This design was run with a modified .lib file in place of the original IHP SG13G2 PDK's. Gate delays, capacitances and power were changed (see the excerpt below), so these are not the results of the original IHP SG13G2. The PDK's .lef, .gds and wire RC files are unchanged.

[src/rtl/ahb_des_slave.sv]
// AHB-Lite slave front-end for the Triple-DES core: register decode, start pulse
// generation and result capture, with bounded wait states on DATA_OUT reads.
module ahb_des_slave #(
  parameter int ADDR_W   = 8,
  parameter int MAX_WAIT = 64
) (
  input  logic              HCLK,
  input  logic              HRESETn,
  input  logic              HSEL,
  input  logic [ADDR_W-1:0] HADDR,
  input  logic [1:0]        HTRANS,
  input  logic              HWRITE,
  input  logic [2:0]        HSIZE,
  input  logic              HREADY,
  input  logic [63:0]       HWDATA,
  output logic [63:0]       HRDATA,
  output logic              HREADYOUT,
  output logic              HRESP,
  output logic [63:0]       des_key1,
  output logic [63:0]       des_key2,
  output logic [63:0]       des_key3,
  output logic [63:0]       des_data_in,
  output logic              des_decrypt,
  output logic              des_start,
  input  logic [63:0]       des_data_out,
  input  logic              des_done
);

  localparam int CW = (MAX_WAIT > 1) ? $clog2(MAX_WAIT) : 1;
  localparam logic [ADDR_W-1:0] A_CTRL = ADDR_W'(6'h00);
  localparam logic [ADDR_W-1:0] A_KEY1 = ADDR_W'(6'h08);
  localparam logic [ADDR_W-1:0] A_KEY2 = ADDR_W'(6'h10);
  localparam logic [ADDR_W-1:0] A_KEY3 = ADDR_W'(6'h18);
  localparam logic [ADDR_W-1:0] A_DIN  = ADDR_W'(6'h20);
  localparam logic [ADDR_W-1:0] A_DOUT = ADDR_W'(6'h28);
  localparam logic [ADDR_W-1:0] A_STAT = ADDR_W'(6'h30);

  typedef enum logic [2:0] {
    ST_IDLE = 3'd0,
    ST_OK   = 3'd1,
    ST_WAIT = 3'd2,
    ST_ERR1 = 3'd3,
    ST_ERR2 = 3'd4
  } state_t;

  state_t            state_r, state_nxt_s, tgt_s;
  logic [CW-1:0]     wait_cnt_r, cnt_nxt_s;
  logic [ADDR_W-1:0] addr_r, rd_addr_s;
  logic              write_r, rd_write_s;
  logic [63:0]       key1_r, key2_r, key3_r, din_r, dout_r, hrdata_r;
  logic [63:0]       key1_nxt_s, key2_nxt_s, key3_nxt_s, din_nxt_s, dout_nxt_s, hrdata_nxt_s;
  logic              decrypt_r, busy_r, valid_r, sticky_r, start_r, hreadyout_r, hresp_r;
  logic              decrypt_nxt_s, busy_nxt_s, valid_nxt_s, sticky_nxt_s, start_nxt_s;
  logic              acc_s, err_a_s, wr_en_s, stat_rd_s, capture_s, unused_s;

  // Transfers are only taken in states that can end a data phase with HREADYOUT high.
  assign acc_s      = HSEL && HREADY && HTRANS[1] && (state_r != ST_WAIT) && (state_r != ST_ERR1);
  assign wr_en_s    = (state_r == ST_OK) && write_r;
  assign stat_rd_s  = (state_r == ST_OK) && !write_r && (addr_r == A_STAT);
  assign capture_s  = des_done && busy_r;
  assign rd_addr_s  = acc_s ? HADDR : addr_r;
  assign rd_write_s = acc_s ? HWRITE : write_r;
  assign unused_s   = HTRANS[0];

  // Busy is taken from its next value so a start landing this cycle already blocks writes.
  assign err_a_s = (HSIZE != 3'b011) || (HADDR[2:0] != 3'b000) || (HADDR > A_STAT) ||
                   (HWRITE && (busy_nxt_s || (HADDR >= A_DOUT)));
  assign tgt_s   = err_a_s ? ST_ERR1 :
                   ((!HWRITE && (HADDR == A_DOUT) && busy_nxt_s) ? ST_WAIT : ST_OK);

  // Write-data register next values from a completing, error-free write data phase.
  always_comb begin
    key1_nxt_s    = key1_r;
    key2_nxt_s    = key2_r;
    key3_nxt_s    = key3_r;
    din_nxt_s     = din_r;
    decrypt_nxt_s = decrypt_r;
    start_nxt_s   = 1'b0;
    if (wr_en_s) begin
      case (addr_r)
        A_CTRL: begin
          decrypt_nxt_s = HWDATA[1];
          start_nxt_s   = HWDATA[0];
        end
        A_KEY1:  key1_nxt_s = HWDATA;
        A_KEY2:  key2_nxt_s = HWDATA;
        A_KEY3:  key3_nxt_s = HWDATA;
        A_DIN:   din_nxt_s  = HWDATA;
        default: start_nxt_s = 1'b0;
      endcase
    end else begin
      start_nxt_s = 1'b0;
    end
  end

  // Core status tracking: start, result capture and sticky error flag.
  always_comb begin
    busy_nxt_s   = busy_r;
    valid_nxt_s  = valid_r;
    sticky_nxt_s = sticky_r;
    if (start_nxt_s) begin
      busy_nxt_s  = 1'b1;
      valid_nxt_s = 1'b0;
    end else if (capture_s) begin
      busy_nxt_s  = 1'b0;
      valid_nxt_s = 1'b1;
    end else begin
      busy_nxt_s  = busy_r;
      valid_nxt_s = valid_r;
    end
    dout_nxt_s = capture_s ? des_data_out : dout_r;
    if (state_r == ST_ERR1) begin
      sticky_nxt_s = 1'b1;
    end else if (stat_rd_s) begin
      sticky_nxt_s = 1'b0;
    end else begin
      sticky_nxt_s = sticky_r;
    end
  end

  // Bus FSM next state and DATA_OUT wait counter.
  always_comb begin
    state_nxt_s = state_r;
    cnt_nxt_s   = wait_cnt_r;
    case (state_r)
      ST_IDLE, ST_OK, ST_ERR2: begin
        cnt_nxt_s   = {CW{1'b0}};
        state_nxt_s = acc_s ? tgt_s : ST_IDLE;
      end
      ST_WAIT: begin
        if (!busy_nxt_s) begin
          state_nxt_s = ST_OK;
        end else if (wait_cnt_r == CW'(MAX_WAIT - 1)) begin
          state_nxt_s = ST_ERR1;
        end else begin
          cnt_nxt_s = wait_cnt_r + CW'(1);
        end
      end
      ST_ERR1: state_nxt_s = ST_ERR2;
      default: state_nxt_s = ST_IDLE;
    endcase
  end

  // Read data is registered from next-cycle register values so the data phase sees them.
  always_comb begin
    hrdata_nxt_s = 64'd0;
    if ((state_nxt_s == ST_OK) && !rd_write_s) begin
      case (rd_addr_s)
        A_CTRL:  hrdata_nxt_s = {62'd0, decrypt_nxt_s, 1'b0};
        A_KEY1:  hrdata_nxt_s = key1_nxt_s;
        A_KEY2:  hrdata_nxt_s = key2_nxt_s;
        A_KEY3:  hrdata_nxt_s = key3_nxt_s;
        A_DIN:   hrdata_nxt_s = din_nxt_s;
        A_DOUT:  hrdata_nxt_s = dout_nxt_s;
        A_STAT:  hrdata_nxt_s = {61'd0, sticky_nxt_s, valid_nxt_s, busy_nxt_s};
        default: hrdata_nxt_s = 64'd0;
      endcase
    end else begin
      hrdata_nxt_s = 64'd0;
    end
  end

  // State, register file and registered bus/core outputs.
  always_ff @(posedge HCLK or negedge HRESETn) begin
    if (!HRESETn) begin
      state_r     <= ST_IDLE;
      wait_cnt_r  <= {CW{1'b0}};
      addr_r      <= {ADDR_W{1'b0}};
      write_r     <= 1'b0;
      key1_r      <= 64'd0;
      key2_r      <= 64'd0;
      key3_r      <= 64'd0;
      din_r       <= 64'd0;
      dout_r      <= 64'd0;
      decrypt_r   <= 1'b0;
      busy_r      <= 1'b0;
      valid_r     <= 1'b0;
      sticky_r    <= 1'b0;
      start_r     <= 1'b0;
      hrdata_r    <= 64'd0;
      hreadyout_r <= 1'b1;
      hresp_r     <= 1'b0;
    end else begin
      state_r    <= state_nxt_s;
      wait_cnt_r <= cnt_nxt_s;
      if (acc_s) begin
        addr_r  <= HADDR;
        write_r <= HWRITE;
      end
      key1_r      <= key1_nxt_s;
      key2_r      <= key2_nxt_s;
      key3_r      <= key3_nxt_s;
      din_r       <= din_nxt_s;
      dout_r      <= dout_nxt_s;
      decrypt_r   <= decrypt_nxt_s;
      busy_r      <= busy_nxt_s;
      valid_r     <= valid_nxt_s;
      sticky_r    <= sticky_nxt_s;
      start_r     <= start_nxt_s;
      hrdata_r    <= hrdata_nxt_s;
      hreadyout_r <= (state_nxt_s != ST_WAIT) && (state_nxt_s != ST_ERR1);
      hresp_r     <= (state_nxt_s == ST_ERR1) || (state_nxt_s == ST_ERR2);
    end
  end

  assign HRDATA      = hrdata_r;
  assign HREADYOUT   = hreadyout_r;
  assign HRESP       = hresp_r;
  assign des_key1    = key1_r;
  assign des_key2    = key2_r;
  assign des_key3    = key3_r;
  assign des_data_in = din_r;
  assign des_decrypt = decrypt_r;
  assign des_start   = start_r;

endmodule

[config.mk]
export PLATFORM = ihp-sg13g2
export DESIGN_NAME = ahb_des_slave
export DESIGN_NICKNAME = d
export VERILOG_FILES = /design/src/rtl/ahb_des_slave.sv
export SDC_FILE = /design/constraint.sdc
export NUM_CORES = 1
export LEC_CHECK = 0
export CORE_ASPECT_RATIO = 1.75
export CORE_MARGIN = 25
export CORE_UTILIZATION = 42
export CTS_BUF_LIST = sg13g2_buf_8
export CTS_CLUSTER_SIZE = 5
export DETAILED_ROUTE_END_ITERATION = 10
export DONT_BUFFER_PORTS = 1
export LIB_FILES = /design/modified/sg13g2_stdcell_typ_1p20V_25C.lib
export PLACE_DENSITY = 0.66
export SLEW_MARGIN = 20
export SYNTH_ARGS = -nofsm -noshare
export SYNTH_HDL_FRONTEND = slang
export SYNTH_SLANG_ARGS = --single-unit
[constraint.sdc]
create_clock -name HCLK -period 6.5 [get_ports HCLK]
set_input_delay 0.325 -clock HCLK [delete_from_list [all_inputs] [get_ports HCLK]]
set_output_delay 0.325 -clock HCLK [all_outputs]
set_load 0.02 [all_outputs]
[ihp-sg13g2_excerpts/config.mk]
# Excerpt of ihp-sg13g2/config.mk
# The design's config.mk overrides what is set with ?=.
export DONT_USE_CELLS += \
sg13g2_lgcp_1 \
sg13g2_sighold \
sg13g2_slgcp_1 \
sg13g2_dfrbp_2
export CORE_MARGIN ?= 17.5
export PLACE_DENSITY ?= 0.65
export MIN_ROUTING_LAYER    ?= Metal2
export MAX_ROUTING_LAYER    ?= Metal5
[ihp-sg13g2_excerpts/tech.lef]
# Excerpt of ihp-sg13g2/lef/sg13g2_tech.lef
LAYER Metal1
  TYPE ROUTING ;
  DIRECTION HORIZONTAL ;
  PITCH 0.42 ;
  WIDTH 0.16 ;
END Metal1
LAYER Metal2
  TYPE ROUTING ;
  DIRECTION VERTICAL ;
  PITCH 0.48 ;
  WIDTH 0.20 ;
END Metal2
LAYER Metal3
  TYPE ROUTING ;
  DIRECTION HORIZONTAL ;
  PITCH 0.42 ;
  WIDTH 0.20 ;
END Metal3
LAYER Metal4
  TYPE ROUTING ;
  DIRECTION VERTICAL ;
  PITCH 0.48 ;
  WIDTH 0.20 ;
END Metal4
LAYER Metal5
  TYPE ROUTING ;
  DIRECTION HORIZONTAL ;
  PITCH 0.42 ;
  WIDTH 0.20 ;
END Metal5
# Excerpt of ihp-sg13g2/lef/sg13g2_stdcell.lef
SITE CoreSite
  CLASS CORE ;
  SIZE 0.48 BY 3.78 ;
END CoreSite
[ihp-sg13g2_excerpts/setRC.tcl]
# Excerpt of ihp-sg13g2/setRC.tcl
# kohm/um and pF/um, for estimates until the routed wires are extracted.
set_layer_rc -layer Metal2 -resistance 2.53519E-03 -capacitance 1.69121E-04
set_layer_rc -layer Metal3 -resistance 1.54329E-03 -capacitance 1.82832E-04
set_layer_rc -layer Metal4 -resistance 6.31424E-04 -capacitance 1.66454E-04
set_layer_rc -layer Metal5 -resistance 6.84051E-04 -capacitance 8.57431E-05
set_wire_rc -signal -resistance 2.07259E-03 -capacitance 1.73072E-04
set_wire_rc -clock -resistance 2.48603E-03 -capacitance 1.44812E-04
[ihp-sg13g2_excerpts/modified/cells.lib]
/* modified .lib (not the original values) */
/* An excerpt, not the whole library; the values are the modified ones that the flow read. It holds,
   for a selection of cell families, the type with the most total area after synthesis of run 1.
   Some cells of the worst setup path after synthesis of run 1 are included. Delay tables are given
   for some arcs of that path, cut to the rows and columns near its slews and loads. Where several
   tables fit an arc's edges, the slowest sets its delay; tables that set no delay on this path are
   left out. Further tables are examples, with their first few index points only. Everything else is
   left out. */
/* /design/modified/sg13g2_stdcell_typ_1p20V_25C.lib (modified) */
library (sg13g2_stdcell_typ_1p20V_25C) {
  delay_model : table_lookup;
  capacitive_load_unit (1,pf);
  leakage_power_unit : "1pW";
  time_unit : "1ns";
  voltage_unit : "1V";
  nom_voltage : 1.2;
  power_lut_template (POWER_7x7ds1) {
    variable_1 : input_transition_time;
    variable_2 : total_output_net_capacitance;
  }
  lu_table_template (TIMING_DELAY_7x7ds1) {
    variable_1 : input_net_transition;
    variable_2 : total_output_net_capacitance;
  }
  power_lut_template (passive_POWER_7x1ds1) {
    variable_1 : input_transition_time;
  }
  cell (sg13g2_a221oi_1) {
    area : 14.5152;
    cell_leakage_power : 189.427;
    pin (Y) {
      direction : "output";
      function : "!((A1*A2)+(B1*B2)+C1)";
      timing () {
        related_pin : "B1";
        timing_sense : negative_unate;
        timing_type : combinational;
        when : "(A1 * !A2 * B2 * !C1)";
        cell_fall (TIMING_DELAY_7x7ds1) {
          index_1 ("0.174, 0.3294");
          index_2 ("0.001, 0.0234");
          values ( \
            "0.145965, 0.33033", \
            "0.187906, 0.419589" \
          );
        }
      }
      internal_power () {
        related_pin : "C1";
        rise_power (POWER_7x7ds1) {
          index_1 ("0.0186, 0.0966, 0.174");
          index_2 ("0.001, 0.0234, 0.039");
          values ( \
            "0.00212468, 0.00230282, 0.00230341", \
            "0.00204299, 0.00216657, 0.00218629", \
            "0.00211973, 0.0021694, 0.00215237" \
          );
        }
      }
    }
    pin (A1) {
      direction : "input";
      capacitance : 0.00311488;
    }
    pin (A2) {
      direction : "input";
      capacitance : 0.00315259;
    }
    pin (B1) {
      direction : "input";
      capacitance : 0.00307076;
    }
    pin (B2) {
      direction : "input";
      capacitance : 0.00317162;
    }
    pin (C1) {
      direction : "input";
      capacitance : 0.0029987;
    }
  }
  cell (sg13g2_and2_1) {
    area : 9.072;
    cell_leakage_power : 189.902;
    pin (X) {
      direction : "output";
      function : "(A*B)";
      timing () {
        related_pin : "A";
        timing_sense : positive_unate;
        timing_type : combinational;
        cell_rise (TIMING_DELAY_7x7ds1) {
          index_1 ("0.0186, 0.0966, 0.174");
          index_2 ("0.001, 0.0234, 0.039");
          values ( \
            "0.0848608, 0.172905, 0.228845", \
            "0.126064, 0.215354, 0.271196", \
            "0.153102, 0.24345, 0.299581" \
          );
        }
      }
    }
    pin (A) {
      direction : "input";
      capacitance : 0.00254256;
    }
    pin (B) {
      direction : "input";
      capacitance : 0.00253612;
    }
  }
  cell (sg13g2_buf_2) {
    area : 9.072;
    cell_leakage_power : 343.12;
    pin (X) {
      direction : "output";
      function : "A";
      timing () {
        related_pin : "A";
        timing_sense : positive_unate;
        timing_type : combinational;
        cell_rise (TIMING_DELAY_7x7ds1) {
          index_1 ("0.0966, 0.174");
          index_2 ("0.001, 0.0468, 0.078");
          values ( \
            "0.137457, 0.242143, 0.306407", \
            "0.173068, 0.279931, 0.344293" \
          );
        }
        cell_fall (TIMING_DELAY_7x7ds1) {
          index_1 ("0.0186, 0.0966, 0.174");
          index_2 ("0.001, 0.0468, 0.078");
          values ( \
            "0.0897401, 0.180175, 0.231828", \
            "0.143073, 0.235419, 0.287197", \
            "0.178138, 0.273283, 0.325286" \
          );
        }
      }
    }
    pin (A) {
      direction : "input";
      capacitance : 0.00288119;
    }
  }
  cell (sg13g2_dfrbpq_1) {
    area : 48.9888;
    cell_leakage_power : 653.46;
    pin (Q) {
      direction : "output";
      function : "IQ";
      timing () {
        related_pin : "CLK";
        timing_sense : non_unate;
        timing_type : rising_edge;
        cell_fall (TIMING_DELAY_7x7ds1) {
          index_1 ("0.0186, 0.0966, 0.174");
          index_2 ("0.001, 0.0234, 0.039");
          values ( \
            "0.191313, 0.259306, 0.302226", \
            "0.237949, 0.306098, 0.349188", \
            "0.269299, 0.337413, 0.380456" \
          );
        }
      }
    }
    pin (CLK) {
      direction : "input";
      capacitance : 0.00340671;
      internal_power () {
        rise_power (passive_POWER_7x1ds1) {
          index_1 ("0.0186, 0.0966, 0.174");
          values ( \
            "0.00784323, 0.00756895, 0.0075877" \
          );
        }
      }
    }
    pin (D) {
      direction : "input";
      capacitance : 0.00174613;
    }
    pin (RESET_B) {
      direction : "input";
      capacitance : 0.00625659;
    }
    ff (IQ,IQN) {
      clear : "RESET_B'";
      clocked_on : "CLK";
      next_state : "D";
    }
  }
  cell (sg13g2_inv_1) {
    area : 5.4432;
    cell_leakage_power : 90.0946;
    pin (Y) {
      direction : "output";
      function : "!(A)";
      timing () {
        related_pin : "A";
        timing_sense : negative_unate;
        timing_type : combinational;
        cell_rise (TIMING_DELAY_7x7ds1) {
          index_1 ("0.0186, 0.0966, 0.174");
          index_2 ("0.001, 0.0234");
          values ( \
            "0.0191252, 0.0789541", \
            "0.0370451, 0.118462", \
            "0.0459971, 0.149758" \
          );
        }
      }
    }
    pin (A) {
      direction : "input";
      capacitance : 0.00367034;
    }
  }
  cell (sg13g2_mux2_1) {
    area : 18.144;
    cell_leakage_power : 307.924;
    pin (X) {
      direction : "output";
      function : "(!S*A0)+(S*A1)";
      timing () {
        related_pin : "S";
        timing_sense : negative_unate;
        timing_type : combinational;
        when : "(A0 * !A1)";
        cell_fall (TIMING_DELAY_7x7ds1) {
          index_1 ("0.0186, 0.0966, 0.174");
          index_2 ("0.001, 0.0234, 0.039");
          values ( \
            "0.173259, 0.255855, 0.301014", \
            "0.21499, 0.297496, 0.342807", \
            "0.241582, 0.323941, 0.369439" \
          );
        }
      }
      internal_power () {
        related_pin : "S";
        rise_power (POWER_7x7ds1) {
          index_1 ("0.0186, 0.0966");
          index_2 ("0.001, 0.0234");
          values ( \
            "0.0056276, 0.00586357", \
            "0.00557097, 0.00579497" \
          );
        }
      }
    }
    pin (A0) {
      direction : "input";
      capacitance : 0.00261372;
    }
    pin (A1) {
      direction : "input";
      capacitance : 0.00271153;
    }
    pin (S) {
      direction : "input";
      capacitance : 0.00474729;
    }
  }
  cell (sg13g2_nand2_1) {
    area : 7.2576;
    cell_leakage_power : 146.242;
    pin (Y) {
      direction : "output";
      function : "!(A*B)";
      timing () {
        related_pin : "A";
        timing_sense : negative_unate;
        timing_type : combinational;
        cell_rise (TIMING_DELAY_7x7ds1) {
          index_1 ("0.0186, 0.0966, 0.174");
          index_2 ("0.001, 0.0234, 0.039");
          values ( \
            "0.0358944, 0.137239, 0.205552", \
            "0.0690548, 0.204631, 0.27538", \
            "0.0856033, 0.258027, 0.337226" \
          );
        }
      }
    }
    pin (A) {
      direction : "input";
      capacitance : 0.00256848;
    }
    pin (B) {
      direction : "input";
      capacitance : 0.00265053;
    }
  }
  cell (sg13g2_nor2_1) {
    area : 7.2576;
    pin (Y) {
      direction : "output";
      function : "!(A+B)";
      timing () {
        related_pin : "A";
        timing_sense : negative_unate;
        timing_type : combinational;
        cell_rise (TIMING_DELAY_7x7ds1) {
          index_1 ("0.0186, 0.0966");
          index_2 ("0.001, 0.0234");
          values ( \
            "0.050757, 0.20923", \
            "0.0793888, 0.246888" \
          );
        }
      }
    }
    pin (A) {
      direction : "input";
      capacitance : 0.00389207;
    }
    pin (B) {
      direction : "input";
      capacitance : 0.0037364;
    }
  }
  cell (sg13g2_nor4_1) {
    area : 10.8864;
    cell_leakage_power : 175.581;
    pin (Y) {
      direction : "output";
      function : "!(A+B+C+D)";
    }
    pin (A) {
      direction : "input";
      capacitance : 0.00382304;
    }
    pin (B) {
      direction : "input";
      capacitance : 0.00384384;
    }
    pin (C) {
      direction : "input";
      capacitance : 0.00380458;
    }
    pin (D) {
      direction : "input";
      capacitance : 0.00362572;
    }
  }
  cell (sg13g2_o21ai_1) {
    area : 9.072;
    cell_leakage_power : 157.034;
    pin (Y) {
      direction : "output";
      function : "!((A1+A2)*B1)";
      timing () {
        related_pin : "A1";
        timing_sense : negative_unate;
        timing_type : combinational;
        cell_rise (TIMING_DELAY_7x7ds1) {
          index_1 ("0.0186, 0.0966");
          index_2 ("0.001, 0.0234");
          values ( \
            "0.0888992, 0.297424", \
            "0.126813, 0.340523" \
          );
        }
      }
    }
    pin (A1) {
      direction : "input";
      capacitance : 0.00407958;
    }
    pin (A2) {
      direction : "input";
      capacitance : 0.00404213;
    }
    pin (B1) {
      direction : "input";
      capacitance : 0.00388365;
    }
  }
  cell (sg13g2_or2_1) {
    area : 9.072;
    cell_leakage_power : 179.236;
    pin (X) {
      direction : "output";
      function : "(A+B)";
    }
    pin (A) {
      direction : "input";
      capacitance : 0.0021725;
    }
    pin (B) {
      direction : "input";
      capacitance : 0.00202147;
    }
  }
  cell (sg13g2_or4_1) {
    area : 14.5152;
    pin (X) {
      direction : "output";
      function : "(A+B+C+D)";
      timing () {
        related_pin : "C";
        timing_sense : positive_unate;
        timing_type : combinational;
        cell_fall (TIMING_DELAY_7x7ds1) {
          index_1 ("0.0186, 0.0966");
          index_2 ("0.001, 0.0234");
          values ( \
            "0.171225, 0.260463", \
            "0.197621, 0.287517" \
          );
        }
      }
    }
    pin (A) {
      direction : "input";
      capacitance : 0.00227731;
    }
    pin (B) {
      direction : "input";
      capacitance : 0.00219749;
    }
    pin (C) {
      direction : "input";
      capacitance : 0.00216866;
    }
    pin (D) {
      direction : "input";
      capacitance : 0.00209642;
    }
  }
}
Results with the modified .lib:
# Yosys cells after proc, flatten, opt, wreduce, memory -nomap -nowiden

Index checks and enable logic that the tools add are counted.

Register bits after elaboration: 409
Bits of input ports: 147
Output and inout port bits: 324
Word-level logic and storage cells: 107

Add/sub/neg operators: 1
$lt $le $gt $ge: 2
Equal/unequal tests: 27
Mux-type cells: 32
Reduce and logical (&&, ||, !) cells: 28

Operator list:

| kind                                                                     | number |
|---|---|
| 64-bit two-way mux                                                       | 10 |
| 64-bit one-hot mux with 7 select lines                                   | 1 |
| 8-bit by 6-bit equality test with 1-bit output (second input constant)   | 6 |
| 8-bit by 5-bit equality test with 1-bit output (second input constant)   | 4 |
| 8-bit by 4-bit equality test with 1-bit output (second input constant)   | 2 |
| 8-bit zero test                                                          | 2 |
| 3-bit by 2-bit inequality test with 1-bit output (second input constant) | 5 |
| 1-bit logical AND                                                        | 13 |
| 6-bit two-way mux                                                        | 2 |
| 6-bit one-hot mux with 2 select lines                                    | 1 |
| 1-bit two-way mux                                                        | 11 |
| 3-bit by 2-bit equality test with 1-bit output (second input constant)   | 3 |
| 3-bit one-hot mux with 3 select lines                                    | 1 |
| 8-bit by 6-bit >= comparator with 1-bit output (second input constant)   | 1 |
| 8-bit by 6-bit > comparator with 1-bit output (second input constant)    | 1 |
| 8-bit two-way mux                                                        | 1 |
| 6-bit by 1-bit adder with 6-bit output (second input constant)           | 1 |
| 3-bit by 1-bit equality test with 1-bit output (second input constant)   | 2 |
| 3-bit equality test (second input constant)                              | 2 |
| 6-bit equality test (second input constant)                              | 1 |
| 2-bit two-way mux                                                        | 3 |
| 3-bit two-way mux                                                        | 2 |
| 1-bit logical OR                                                         | 5 |
| 2-bit inequality test (second input constant)                            | 2 |
| other kinds (6)                                                          | 8 |

# Longest topological paths before layout

Gate-level depths: netlist of run 1.

Word-level depth: 13
Mapped depth: 10
Gate-level depth less buffers: 7

# Worst setup path before layout of run 1

No wires, ideal clock.

Path type: register to register
Start: register state_r[2]
End: register hrdata_r[44] (netlist: HRDATA[44])
Setup time: 0.190 ns
Data arrival time: 2.092 ns
Required time: 6.310 ns
Path slack: 4.218 ns
Stages on the path, launching flop included: 11
Path buffers: 4
Clock period less this slack: 2.282 ns
Cells stage by stage: dfrbpq_1 or4_1 buf_4 or4_1 buf_2 nor2_1 buf_1 buf_2 mux2_1 a221oi_1 a221oi_1

Elaborated cells between the ends (all ways): 41
Those cells by class: 13 x eq/ne; 16 x mux; 12 x reduce/logical

RTL lines:

| item                                           | RTL line | RTL |
|---|---|---|
| from (decl)                                    | 46       | `state_t state_r, state_nxt_s, tgt_s;` |
| from (signal assigned)                         | 184      | `state_r <= state_nxt_s;` |
| 3-bit by 1-bit equality test with 1-bit output | 58       | `assign wr_en_s = (state_r == ST_OK) && write_r;` |
| 1-bit logical AND                              | 58       |  |
| 64-bit two-way mux                             | 79       | `if (wr_en_s) begin` |
| net key2_nxt_s[44]                             | 51       | `logic [63:0] key1_nxt_s, key2_nxt_s, key3_nxt_s, din_nxt_s, dout_nxt_s, hrdata_nxt_s;` |
| 64-bit one-hot mux with 7 select lines         | 148      | `case (rd_addr_s)` |
| 64-bit two-way mux                             | 147      | `if ((state_nxt_s == ST_OK) && !rd_write_s) begin` |
| net hrdata_nxt_s[44]                           | 51       |  |
| to (signal assigned)                           | 200      | `hrdata_r <= hrdata_nxt_s;` |
| to (decl)                                      | 50       | `logic [63:0] key1_r, key2_r, key3_r, din_r, dout_r, hrdata_r;` |

The timed path passes the listed nets, and every way through them passes these cells.
A chain may end at the register's enable or synchronous reset.

# Worst setup path in the final report of run 1

Start: register addr_r[6]
End: register hrdata_r[10] (netlist: HRDATA[10])

Elaborated cells between the ends (all ways): 37
Those cells by class: 11 x eq/ne; 19 x mux; 7 x reduce/logical

RTL lines:

| item                                           | RTL line | RTL |
|---|---|---|
| from (decl)                                    | 48       | `logic [ADDR_W-1:0] addr_r, rd_addr_s;` |
| from (signal assigned)                         | 168      | `addr_r <= {ADDR_W{1'b0}};` |
| 8-bit by 4-bit equality test with 1-bit output | 80       | `case (addr_r)` |
| 64-bit two-way mux                             | 80       |  |
| 64-bit two-way mux                             | 79       |  |
| net key1_nxt_s[10]                             | 51       |  |
| 64-bit one-hot mux with 7 select lines         | 148      |  |
| 64-bit two-way mux                             | 147      |  |
| net hrdata_nxt_s[10]                           | 51       |  |

The timed path passes the listed nets, and every way through them passes these cells.

# Cells and area after synthesis of run 1, for the excerpt's cell types

Instances and area:

| library cell                  | number | area of all instances (µm²) |
|---|---|---|
| dfrbpq_1                      | 409    | 20,036.4 |
| mux2_1                        | 325    | 5,896.8 |
| a221oi_1                      | 130    | 1,887.0 |
| and2_1                        | 68     | 616.9 |
| buf_2                         | 43     | 390.1 |
| o21ai_1                       | 22     | 199.6 |
| nand2_1                       | 22     | 159.7 |
| nor4_1                        | 13     | 141.5 |
| nor2_1                        | 15     | 108.9 |
| or2_1                         | 8      | 72.6 |
| inv_1                         | 12     | 65.3 |
| or4_1                         | 4      | 58.1 |
| types not in the excerpt (22) | 212    | 2,533.9 |
| total                         | 1,283  | 32,166.7 |

# Cell delays on the worst setup path before layout of run 1

No wires, ideal clock.

Path type: register to register
Launch clock arrival: 0.0000 ns

Arcs:

| library cell | arc      | transitions  | input slew (ns) | load (pF) | cell delay (ns) |
|---|---|---|---|---|---|
| dfrbpq_1     | CLK to Q | rise to fall | 0.0000          | 0.0120    | 0.2135 |
| or4_1        | A to X   | fall to fall | 0.0570          | 0.0039    | 0.2168 |
| buf_4        | A to X   | fall to fall | 0.0463          | 0.0149    | 0.1256 |
| or4_1        | C to X   | fall to fall | 0.0403          | 0.0028    | 0.1859 |
| buf_2        | A to X   | fall to fall | 0.0429          | 0.0316    | 0.1672 |
| nor2_1       | A to Y   | fall to rise | 0.0888          | 0.0025    | 0.0879 |
| buf_1        | A to X   | rise to rise | 0.0699          | 0.0224    | 0.1978 |
| buf_2        | A to X   | rise to rise | 0.1468          | 0.0479    | 0.2690 |
| mux2_1       | S to X   | rise to fall | 0.1579          | 0.0049    | 0.2502 |
| a221oi_1     | A2 to Y  | fall to rise | 0.0524          | 0.0031    | 0.2252 |
| a221oi_1     | B1 to Y  | rise to fall | 0.1755          | 0.0018    | 0.1526 |

Data arrival time: 2.0917 ns
Required time: 6.3100 ns
Path slack: 4.2183 ns

Results with the modified .lib:
==> results of run 1 <==
layout make-up:
type / instances / area, um^2
Clock inverter: 1 / 5.44
Fill cell: 3934 / 38800
Timing Repair Buffer: 273 / 3310
Clock buffer: 113 / 2670
Multi-Input combinational cell: 749 / 10700
Sequential cell: 409 / 20000
Inverter: 13 / 72.6
power by group:
group | internal (mW) | total, mW | switching (mW)
Clock | 1.07 | 1.91 | 0.834
Sequential | 2.57 | 2.75 | 0.175
Combinational | 0.0994 | 0.264 | 0.165
stage by stage:
| step | util | setup slack (ns) | instances |
|---|---|---|---|
| detailed placement | 0.420 | 2.27 | 1303 |
| floorplan | - | 4.22 | 1283 |
| global placement | 0.420 | 2.30 | 1303 |
| CTS | 0.485 | 2.24 | 1555 |
| global route | 0.486 | 1.95 | 1558 |
| finish | 0.486 | 2.28 | 1558 |
critical path, delay by kind of cell, from the launching register on:
kind / cells / cell delay, ns
AOI/OAI and AO/OA: 2 / 0.43
buffers and inverters: 4 / 1.53
DFF: 1 / 0.24
muxes: 1 / 0.26
and+or+nand+nor: 3 / 1.54
routing by layer:
layer / up-vias / share of wire
Metal1: 5734 / -
Metal2: 6342 / 0.50
Metal3: 382 / 0.46
Metal4: 10 / 0.037
Metal5: - / 0.0010
cell families (layout without fill, tap and decap cells):
family	count (synthesis)	after routing	share of synthesized area
simple gates	185	185	0.0541
flops	409	409	0.623
mux	325	325	0.183
buf+inv	125	400	0.0455
compound gates	239	239	0.0941
repair_timing:
action                                  CTS  global route
hold buffers                            138             1
endpoints found under the setup margin    0             0
endpoints found under the hold margin   331            57
setup buffers                             0             0
sequential cells by signal (all words and copies together) (netlist names), 3 cells and up:
register,cells
HRDATA,64
des_data_in,64
des_key1,64
des_key2,64
des_key3,64
dout_r,64
addr_r,8
wait_cnt_r,6
state_r,3
cell usage in the layout, fill, tap and decap left out, types with 22 or more instances in the layout:
cell type,synthesis,routed
a221oi_1,130,130
a22oi_1,70,70
and2_1,68,68
buf_1,46,128
buf_8,13,115
dfrbpq_1,409,409
dlygate4sd3_1,0,138
mux2_1,325,325
nand2_1,22,22
o21ai_1,22,22
worst min path at each step:
stage | end | slack [ns]
detailed placement | dout_r[41] | 0.39
CTS | state_r[0] | 0.07
global route | dout_r[55] | 0.03
finish | dout_r[55] | 0.11
global placement | dout_r[28] | 0.39
floorplan | valid_r | 0.36
==> run metrics, run 1 <==
status=finished, violations left; # setup viols final=0; DRC viols=0; Worst-Margin Slew=1.17 ns; Final Critical Period=about 4.2 ns; Yosys reg bits=a little over 400; top-count cell post-synth=dfrbpq_1; Via Count=12500; H-Tree Depth=4; well tap count=0; buffers from clock root to sink, at most=3; Tot Pwr=4.92 mW; DIE WIDTH=259 um; Yosys cell types=34; P_leak=~3400 nW; Metal2 Usage GRT=0.248; wire per inst=55.2 um; Critical Path AT=~4.6 ns; Mean Syn Cell Area=25.1 um^2; Starting Density=0.426; CTS Sinks=409; routed wl Metal4=3.17 mm; GR Util Metal4=0.00560; FF-to-FF End=HRDATA[10]; Slew HR=0.534; Ports=471; Max Freq=0.237 GHz; CP startpoint=addr_r[6]; CP endpoint=HRDATA[10]; Slew Viols, Final=0; 1st-iter DRT viols=972; Final Net Count=1692; worst hold slack=approximately 0.11 ns; max-capacitance violation count=0; Worst Setup Path Type=reg -> reg; detailed placement HPWL=64.1 mm; initial antenna violation count=0; share of cells above drive strength 1=0.0828; Min-Delay Path Class=in -> async; GR Util All Layers=0.102; Fin. Hold Viols=0; Metal2 WL=43.3 mm; die height=~420 um; PostCTS Resize Cnt=0; Root Buffer=buf_8; row cnt=96; Syn Inst Count=1283; syn nets=1430; Max IR drop VDD=1.59 mV; Top FF cell, synth=dfrbpq_1; FF-to-FF path depth=10; crit-path max FO=8; FF-to-FF setup slack=between 2 and 2.5 ns; cell area after layout=0.0368 mm^2; CTS Buf Count=99; gpl congestion=0.615; area of the core=approximately 0.076 mm^2; yosys warns=1; power density over cell area=134 mW/mm^2; Synth area leaders=dfrbpq_1, mux2_1, a221oi_1, a22oi_1, and2_1; antenna viol nets, final=0; die footprint=0.108 mm^2; gr busiest metal=Metal2; Post-Syn Area=0.0322 mm^2; crit-path max cell delay=0.96 ns; number of global-route vias before repair=13000; unrepaired setup endpoints after global routing=no; Synth top area share=0.623; CTS tree=done; placed cell areas=about 0.032 mm^2; worst-path cell chain=or2_1 > buf_1 > or4_1 > nor2_1 > buf_2 > buf_2 > buf_1 > mux2_1 > a22oi_1 > a221oi_1; setup tns final=0 ns; pin count of the biggest net entering global routing=410; drt pass-1 iters=5; CP Launch Type=flip-flop; Area Growth Syn to Fin=14.3%; later-pin clock latency in the skew report=0.59 ns; Vias/cell=8.00; Port-buffer cells=0; Worst setup EP type=flip-flop; grt total ovfl=0; largest area contributor in the netlist=dfrbpq_1; Metal3 Usage GRT=0.164; first-pass GRT wire length=between 100 and 150 mm; skew final=0.0226 ns; Metal3 wire length=~39 mm; violated checks=fanout limit; Seq/Total Area, Yosys=0.623; Worst Path Required=around 6.9 ns; Post-Route WL=86.0 mm; clk slew on worst S/H paths=0.04 ns; FF-to-FF Start=addr_r[6]; Synth top cells by count=dfrbpq_1, mux2_1, a221oi_1, a22oi_1, and2_1; period utilization=0.649; antenna diode count=0; pins over their fanout limit=4; Slowest-stage cell, CP=nor2_1
(Power assumes the default switching activity.)
==> run 2: changes to the inputs <==
--- a/config.mk
+++ b/config.mk
@@ -13,7 +13,7 @@
 export DETAILED_ROUTE_END_ITERATION = 10
 export DONT_BUFFER_PORTS = 1
 export LIB_FILES = /design/modified/sg13g2_stdcell_typ_1p20V_25C.lib
-export PLACE_DENSITY = 0.66
+export PLACE_DENSITY = 0.68
 export SLEW_MARGIN = 20
 export SYNTH_ARGS = -nofsm -noshare
 export SYNTH_HDL_FRONTEND = slang
==> constraint.sdc (replaced) <==
create_clock -name HCLK -period 3.8 [get_ports HCLK]
set_input_delay 0.19 -clock HCLK [delete_from_list [all_inputs] [get_ports HCLK]]
set_output_delay 0.19 -clock HCLK [all_outputs]
set_load 0.02 [all_outputs]
Results with the modified .lib:
==> run 2 against run 1 <==
Against the previous run: the run still ends with fanout limit unresolved; first-iteration DRC count rose by 12%; worst setup slack got worse by 1.7 ns; clock-buffer cell count did not move; register-to-register slack got worse by 1.7 ns; via count rose by 2.1%; combinational power rose by 73%; critical path depth fell by 1; sequential power rose by 71%; clock power rose by 71%; largest power group unchanged.
==> run metrics, run 2 (synthesis gave the netlist of run 1 again) <==
status=finished, violations left (unchanged); violated checks=fanout limit (unchanged); setup tns final=0 ns (unchanged); unrepaired setup endpoints after global routing=no (unchanged); skew final=0.0242 ns (was 0.0226 ns); buffers from clock root to sink, at most=3 (unchanged); 1st-iter DRT viols=1090 (was 972); Worst setup EP type=flip-flop (unchanged); pins over their fanout limit=3 (was 4); crit-path max FO=8 (unchanged); pre-CTS WS=0.501 ns (was 2.27 ns); Max Freq=0.306 GHz (was 0.237 GHz); placed cell areas=0.0322 mm^2 (was 0.0317 mm^2); Fin. Hold Viols=0 (unchanged); crit-path max cell delay=0.45 ns (was 0.96 ns); row cnt=96 (unchanged); GR Util All Layers=0.101 (was 0.102); Worst Setup Path Type=reg -> reg (unchanged); hold path start=des_done; Worst-Margin Slew=1.58 ns (was 1.17 ns); Fill cells=3939 (was 3934); Vias/cell=8.01 (was 8.00); Port-buffer cells=0 (unchanged); antenna diode count=0 (unchanged); commonest non-fill, non-tap cell in the layout=dfrbpq_1 (unchanged); CTS tree=done (unchanged); Worst Path Required=4.15 ns (was 6.86 ns); Starting Density=0.426 (unchanged); CP top delay family=simple AND/OR/NAND/NOR gates (unchanged); H-Tree Depth=4 (unchanged); clk slew on worst S/H paths=0.05 ns (was 0.04 ns); detailed placement HPWL=64.0 mm (was 64.1 mm); Via Count=12700 (was 12500); DRC viols=0 (unchanged); Worst Path Buf+Inv=3 (was 4); FF-to-FF End=HRDATA[38] (was HRDATA[10]); FF-to-FF path depth=9 (was 10); P_leak=3390 nW (was 3410 nW); Metal2 WL=43.4 mm (was 43.3 mm); dpl cells=1334 (was 1303); die height=416 um (unchanged); CTS Buf Count=99 (unchanged); Finished Layout Cells=1588 (was 1558); DIE WIDTH=259 um (unchanged); hold depth=3; FF-to-FF setup slack=0.53 ns (was 2.28 ns); CP Depth=9 (was 10); CTS Sinks=409 (unchanged); share of cells above drive strength 1=0.104 (was 0.0828); CP Launch Type=flip-flop (unchanged); power density over cell area=226 mW/mm^2 (was 134 mW/mm^2); Final Net Count=1722 (was 1692); initial antenna violation count=0 (unchanged); Worst Setup Slack, final=0.533 ns (was 2.28 ns); Post-Route WL=85.2 mm (was 86.0 mm); cell area after layout=0.0372 mm^2 (was 0.0368 mm^2); max-capacitance violation count=0 (unchanged); Metal3 wire length=38.1 mm (was 39.4 mm); Area Growth Syn to Fin=15.6% (was 14.3%); die footprint=0.108 mm^2 (unchanged); Tot Pwr=8.42 mW (was 4.92 mW); grt total ovfl=0 (unchanged); first-pass GRT wire length=120 mm (was 121 mm); drt pass-1 iters=5 (unchanged); period utilization=0.860 (was 0.649); gpl congestion=0.611 (was 0.615); Finished Core Util=0.492 (was 0.486); pin count of the biggest net entering global routing=410 (unchanged); Ports=471 (unchanged); routed wl Metal4=3.69 mm (was 3.17 mm); Most common cell on crit path=buf_1; area of the core=0.0756 mm^2 (unchanged); Slew Viols, Final=0 (unchanged); worst hold endpoint=busy_r; # setup viols final=0 (unchanged); Critical Path AT=3.62 ns (was 4.58 ns); Max IR drop VDD=1.75 mV (was 1.59 mV); worst hold slack=0.0693 ns (was 0.114 ns); FF-to-FF Start=addr_r[4] (was addr_r[6]); antenna viol nets, final=0 (unchanged); worst-path cell chain=buf_1 > nand2b_1 > nor4_1 > and2_1 > a21o_1 > buf_2 > buf_1 > a22oi_1 > a221oi_1 (was or2_1 > buf_1 > or4_1 > nor2_1 > buf_2 > buf_2 > buf_1 > mux2_1 > a22oi_1 > a221oi_1); wire per inst=53.6 um (was 55.2 um); number of global-route vias before repair=12800 (was 13000); Min-Delay Path Class=in -> reg (was in -> async); Final Critical Period=3.27 ns (was 4.22 ns); Root Buffer=buf_8 (unchanged); Slew HR=0.371 (was 0.534); later-pin clock latency in the skew report=0.59 ns (about the same); Slowest-stage cell, CP=nand2b_1 (was nor2_1); commonest non-fill, non-tap cells in the layout=dfrbpq_1, mux2_1, dlygate4sd3_1 (unchanged); well tap count=0 (unchanged)
-- run 2: cell type report --
cell class              instances  area [um^2]  area share
clock buffers                 113         2670      0.0717
clock inverters                 1         5.44    0.000146
inverters                      13         72.6     0.00195
multi-input cells             749        10700       0.287
flip-flops and latches        409        20000       0.539
repair buffers                303         3740       0.101
-- run 2: how the worst max path moves through the flow --
| stage | start | to | slack, ns |
|---|---|---|---|
| CTS | state_r[2] | HRDATA[11] | 0.48 |
| global placement | state_r[2] | HRDATA[15] | 0.56 |
| floorplan | state_r[2] | HRDATA[44] | 1.52 |
| global route | state_r[2] | HRDATA[11] | 0.20 |
| detailed placement | state_r[2] | HRDATA[4] | 0.50 |
| finish | addr_r[4] | HRDATA[38] | 0.53 |
-- run 2: what timing repair did --
| action | CTS | global route |
|---|---|---|
| endpoints found under the hold margin | 360 | 0 |
| endpoints found under the setup margin | 0 | 0 |
| resized for setup | 0 | 0 |
| hold buffers | 138 | 0 |
| setup buffers | 0 | 0 |
-- run 2: metal layers --
metal | vias to the layer above | share of wire | global-route usage
Metal1 | 5804 | - | -
Metal2 | 6429 | 0.51 | 0.254
Metal3 | 491 | 0.45 | 0.158
Metal4 | 2 | 0.043 | 0.00268
Metal5 | - | 0.00015 | 0
-- run 2: power by group --
group / switching, mW / internal (mW)
Combinational: 0.283 / 0.173
Sequential: 0.300 / 4.41
Clock: 1.42 / 1.84
Total: 2.00 / 6.42
-- run 2: tightest hold or removal path, stage by stage --
cell and delay, ns:
nor2b_1 0.06, a21oi_2 0.21, inv_2 0.11
==> run 3: changes to the inputs <==
--- a/config.mk
+++ b/config.mk
@@ -8,12 +8,12 @@
 export CORE_ASPECT_RATIO = 1.75
 export CORE_MARGIN = 25
 export CORE_UTILIZATION = 42
-export CTS_BUF_LIST = sg13g2_buf_8
+export CTS_BUF_LIST = sg13g2_buf_4 sg13g2_buf_8
 export CTS_CLUSTER_SIZE = 5
 export DETAILED_ROUTE_END_ITERATION = 10
 export DONT_BUFFER_PORTS = 1
 export LIB_FILES = /design/modified/sg13g2_stdcell_typ_1p20V_25C.lib
-export PLACE_DENSITY = 0.68
+export PLACE_DENSITY = 0.63
 export SLEW_MARGIN = 20
 export SYNTH_ARGS = -nofsm -noshare
 export SYNTH_HDL_FRONTEND = slang
Results with the modified .lib:
==> run 3 against run 2 <==
Against the previous run: the run still ends with fanout limit unresolved; clock skew shrank 0.0058 ns; combinational power grew 0.9%; register-to-register slack gained 0.17 ns; worst setup slack gained 0.17 ns; total power is essentially flat; utilization is essentially flat; global-route usage grew 0.22 points; cell count grew 0.31%; non-clock buffer count grew 5; highest routed layer unchanged.
==> run metrics, run 3 (synthesis gave the netlist of run 1 again) <==
status=finished, violations left (unchanged); violated checks=fanout limit (unchanged); Final Net Count=1727 (was 1722); DRC viols=0 (unchanged); Port-buffer cells=0 (unchanged); Slowest-stage cell, CP=nand2b_1 (unchanged); Vias/cell=7.94 (was 8.01); postcts setup bufs=0 (unchanged); gpl congestion=0.607 (was 0.611); buffers from clock root to sink, at most=3 (unchanged); max-capacitance violation count=0 (unchanged); number of global-route vias before repair=13100 (was 12800); Area Growth Syn to Fin=15.7% (was 15.6%); commonest non-fill, non-tap cell in the layout=dfrbpq_1 (unchanged); drt pass-1 iters=5 (unchanged); grt total ovfl=0 (unchanged); pins over their fanout limit=3 (unchanged); worst hold slack=0.0484 ns (was 0.0693 ns); Fill cells=3953 (was 3939); Register Area=0.0200 mm^2 (unchanged); detailed placement HPWL=65.8 mm (was 64.0 mm); later-pin clock latency in the skew report=0.58 ns (was 0.59 ns); Critical Path AT=3.46 ns (was 3.62 ns); Min-Delay Path Class=in -> reg (unchanged); share of cells above drive strength 1=0.104 (about the same); Slew Viols, Final=0 (unchanged); Slew HR=0.456 (was 0.371); Max IR drop VDD=4.27 mV (was 1.75 mV); Worst setup EP type=flip-flop (unchanged); GR Util All Layers=0.103 (was 0.101); crit-path max cell delay=0.45 ns (about the same); clk slew on worst S/H paths=0.04 ns (was 0.05 ns); Fin. Hold Viols=0 (unchanged); Via Count=12700 (about the same); P_leak=3390 nW (about the same); Ports=471 (unchanged); DIE WIDTH=259 um (unchanged); wire per inst=54.8 um (was 53.6 um); pin count of the biggest net entering global routing=407 (was 410); initial antenna violation count=0 (unchanged); area of the core=0.0756 mm^2 (unchanged); first-pass GRT wire length=122 mm (was 120 mm); Post-Route WL=87.2 mm (was 85.2 mm); Worst-Margin Slew=1.37 ns (was 1.58 ns); Root Buffer=buf_8 (unchanged); CTS Buf Count=99 (unchanged); Final Critical Period=3.10 ns (was 3.27 ns); 1st-iter DRT viols=977 (was 1090); Metal3 wire length=39.4 mm (was 38.1 mm); Worst Path Required=4.16 ns (was 4.15 ns); Max Freq=0.323 GHz (was 0.306 GHz); routed wl Metal4=2.95 mm (was 3.69 mm); Worst Setup Path Type=reg -> reg (unchanged); CP Launch Type=flip-flop (unchanged); antenna diode count=0 (unchanged); skew final=0.0184 ns (was 0.0242 ns); worst-path cell chain=buf_1 > nand2b_1 > nor4_1 > and2_1 > a21o_1 > buf_1 > buf_1 > a22oi_1 > a221oi_1 (was buf_1 > nand2b_1 > nor4_1 > and2_1 > a21o_1 > buf_2 > buf_1 > a22oi_1 > a221oi_1); CTS tree=done (unchanged); CTS Sinks=409 (unchanged); well tap count=0 (unchanged); period utilization=0.816 (was 0.860); multi-input logic area=0.0107 mm^2 (unchanged); Metal2 WL=44.9 mm (was 43.4 mm); crit-path max FO=8 (unchanged); power density over cell area=227 mW/mm^2 (was 226 mW/mm^2); commonest non-fill, non-tap cells in the layout=dfrbpq_1, mux2_1, dlygate4sd3_1 (unchanged); unrepaired setup endpoints after global routing=no (unchanged); die height=416 um (unchanged); Starting Density=0.426 (unchanged); row cnt=96 (unchanged); setup tns final=0 ns (unchanged); H-Tree Depth=4 (unchanged); die footprint=0.108 mm^2 (unchanged); antenna viol nets, final=0 (unchanged); Most common cell on crit path=buf_1 (unchanged); # setup viols final=0 (unchanged)
-- run 3: final cells by class --
class,instances,area share
sequential,409,0.539
multi-input combinational,749,0.287
timing repair buffer,308,0.101
clock buffer,113,0.0716
inverter,13,0.00195
clock inverter,1,0.000146
-- run 3: final timing paths --
path / startpoint / endpoint / cells after the start / slack (ns)
max: addr_r[4] / HRDATA[38] / 9 / 0.70
min: HADDR[5] / HRDATA[1] / 3 / 0.05
max reg2reg: addr_r[4] / HRDATA[38] / 9 / 0.70
min reg2reg: valid_r / valid_r / 2 / 0.40
max in group asynchronous: HRESETn / des_key2[24] / 2 / 1.48
min in group asynchronous: HRESETn / des_key2[49] / 1 / 0.35
-- run 3: what timing repair did --
item,CTS,global route
hold buffers,140,1
endpoints found under the hold margin,356,2
resized for setup,0,0
-- run 3: per-stage QoR --
step	cells	instance area (um^2)	total power [mW]	setup slack, ns	utilization
2_1_floorplan	1283	32200	4.90	1.52	-
3_3_place_gp	1336	32200	5.04	0.314	0.426
3_5_place_dp	1336	32200	5.04	0.319	0.426
4_1_cts	1590	37100	8.37	0.490	0.491
5_1_grt	1593	37200	8.67	0.233	0.492
6_report	1593	37200	8.43	0.701	0.492
-- run 3: critical path: cells and delay by family (launching register included) --
kind,cells,cell delay (ns)
AOI/OAI and AO/OA,3,0.65
buffers and inverters,3,1.04
DFF,1,0.23
and+or+nand+nor,3,0.96
-- run 3: metal layers --
| layer | share of wire | global-route usage |
|---|---|---|
| Metal2 | 0.51 | 0.255 |
| Metal3 | 0.45 | 0.164 |
| Metal4 | 0.034 | 0.00404 |
| Metal5 | 0.00032 | 0 |
-- run 3: power breakdown --
| group | switching, mW | internal (mW) |
|---|---|---|
| sequential | 0.298 | 4.40 |
| clock | 1.42 | 1.84 |
| combinational | 0.286 | 0.174 |
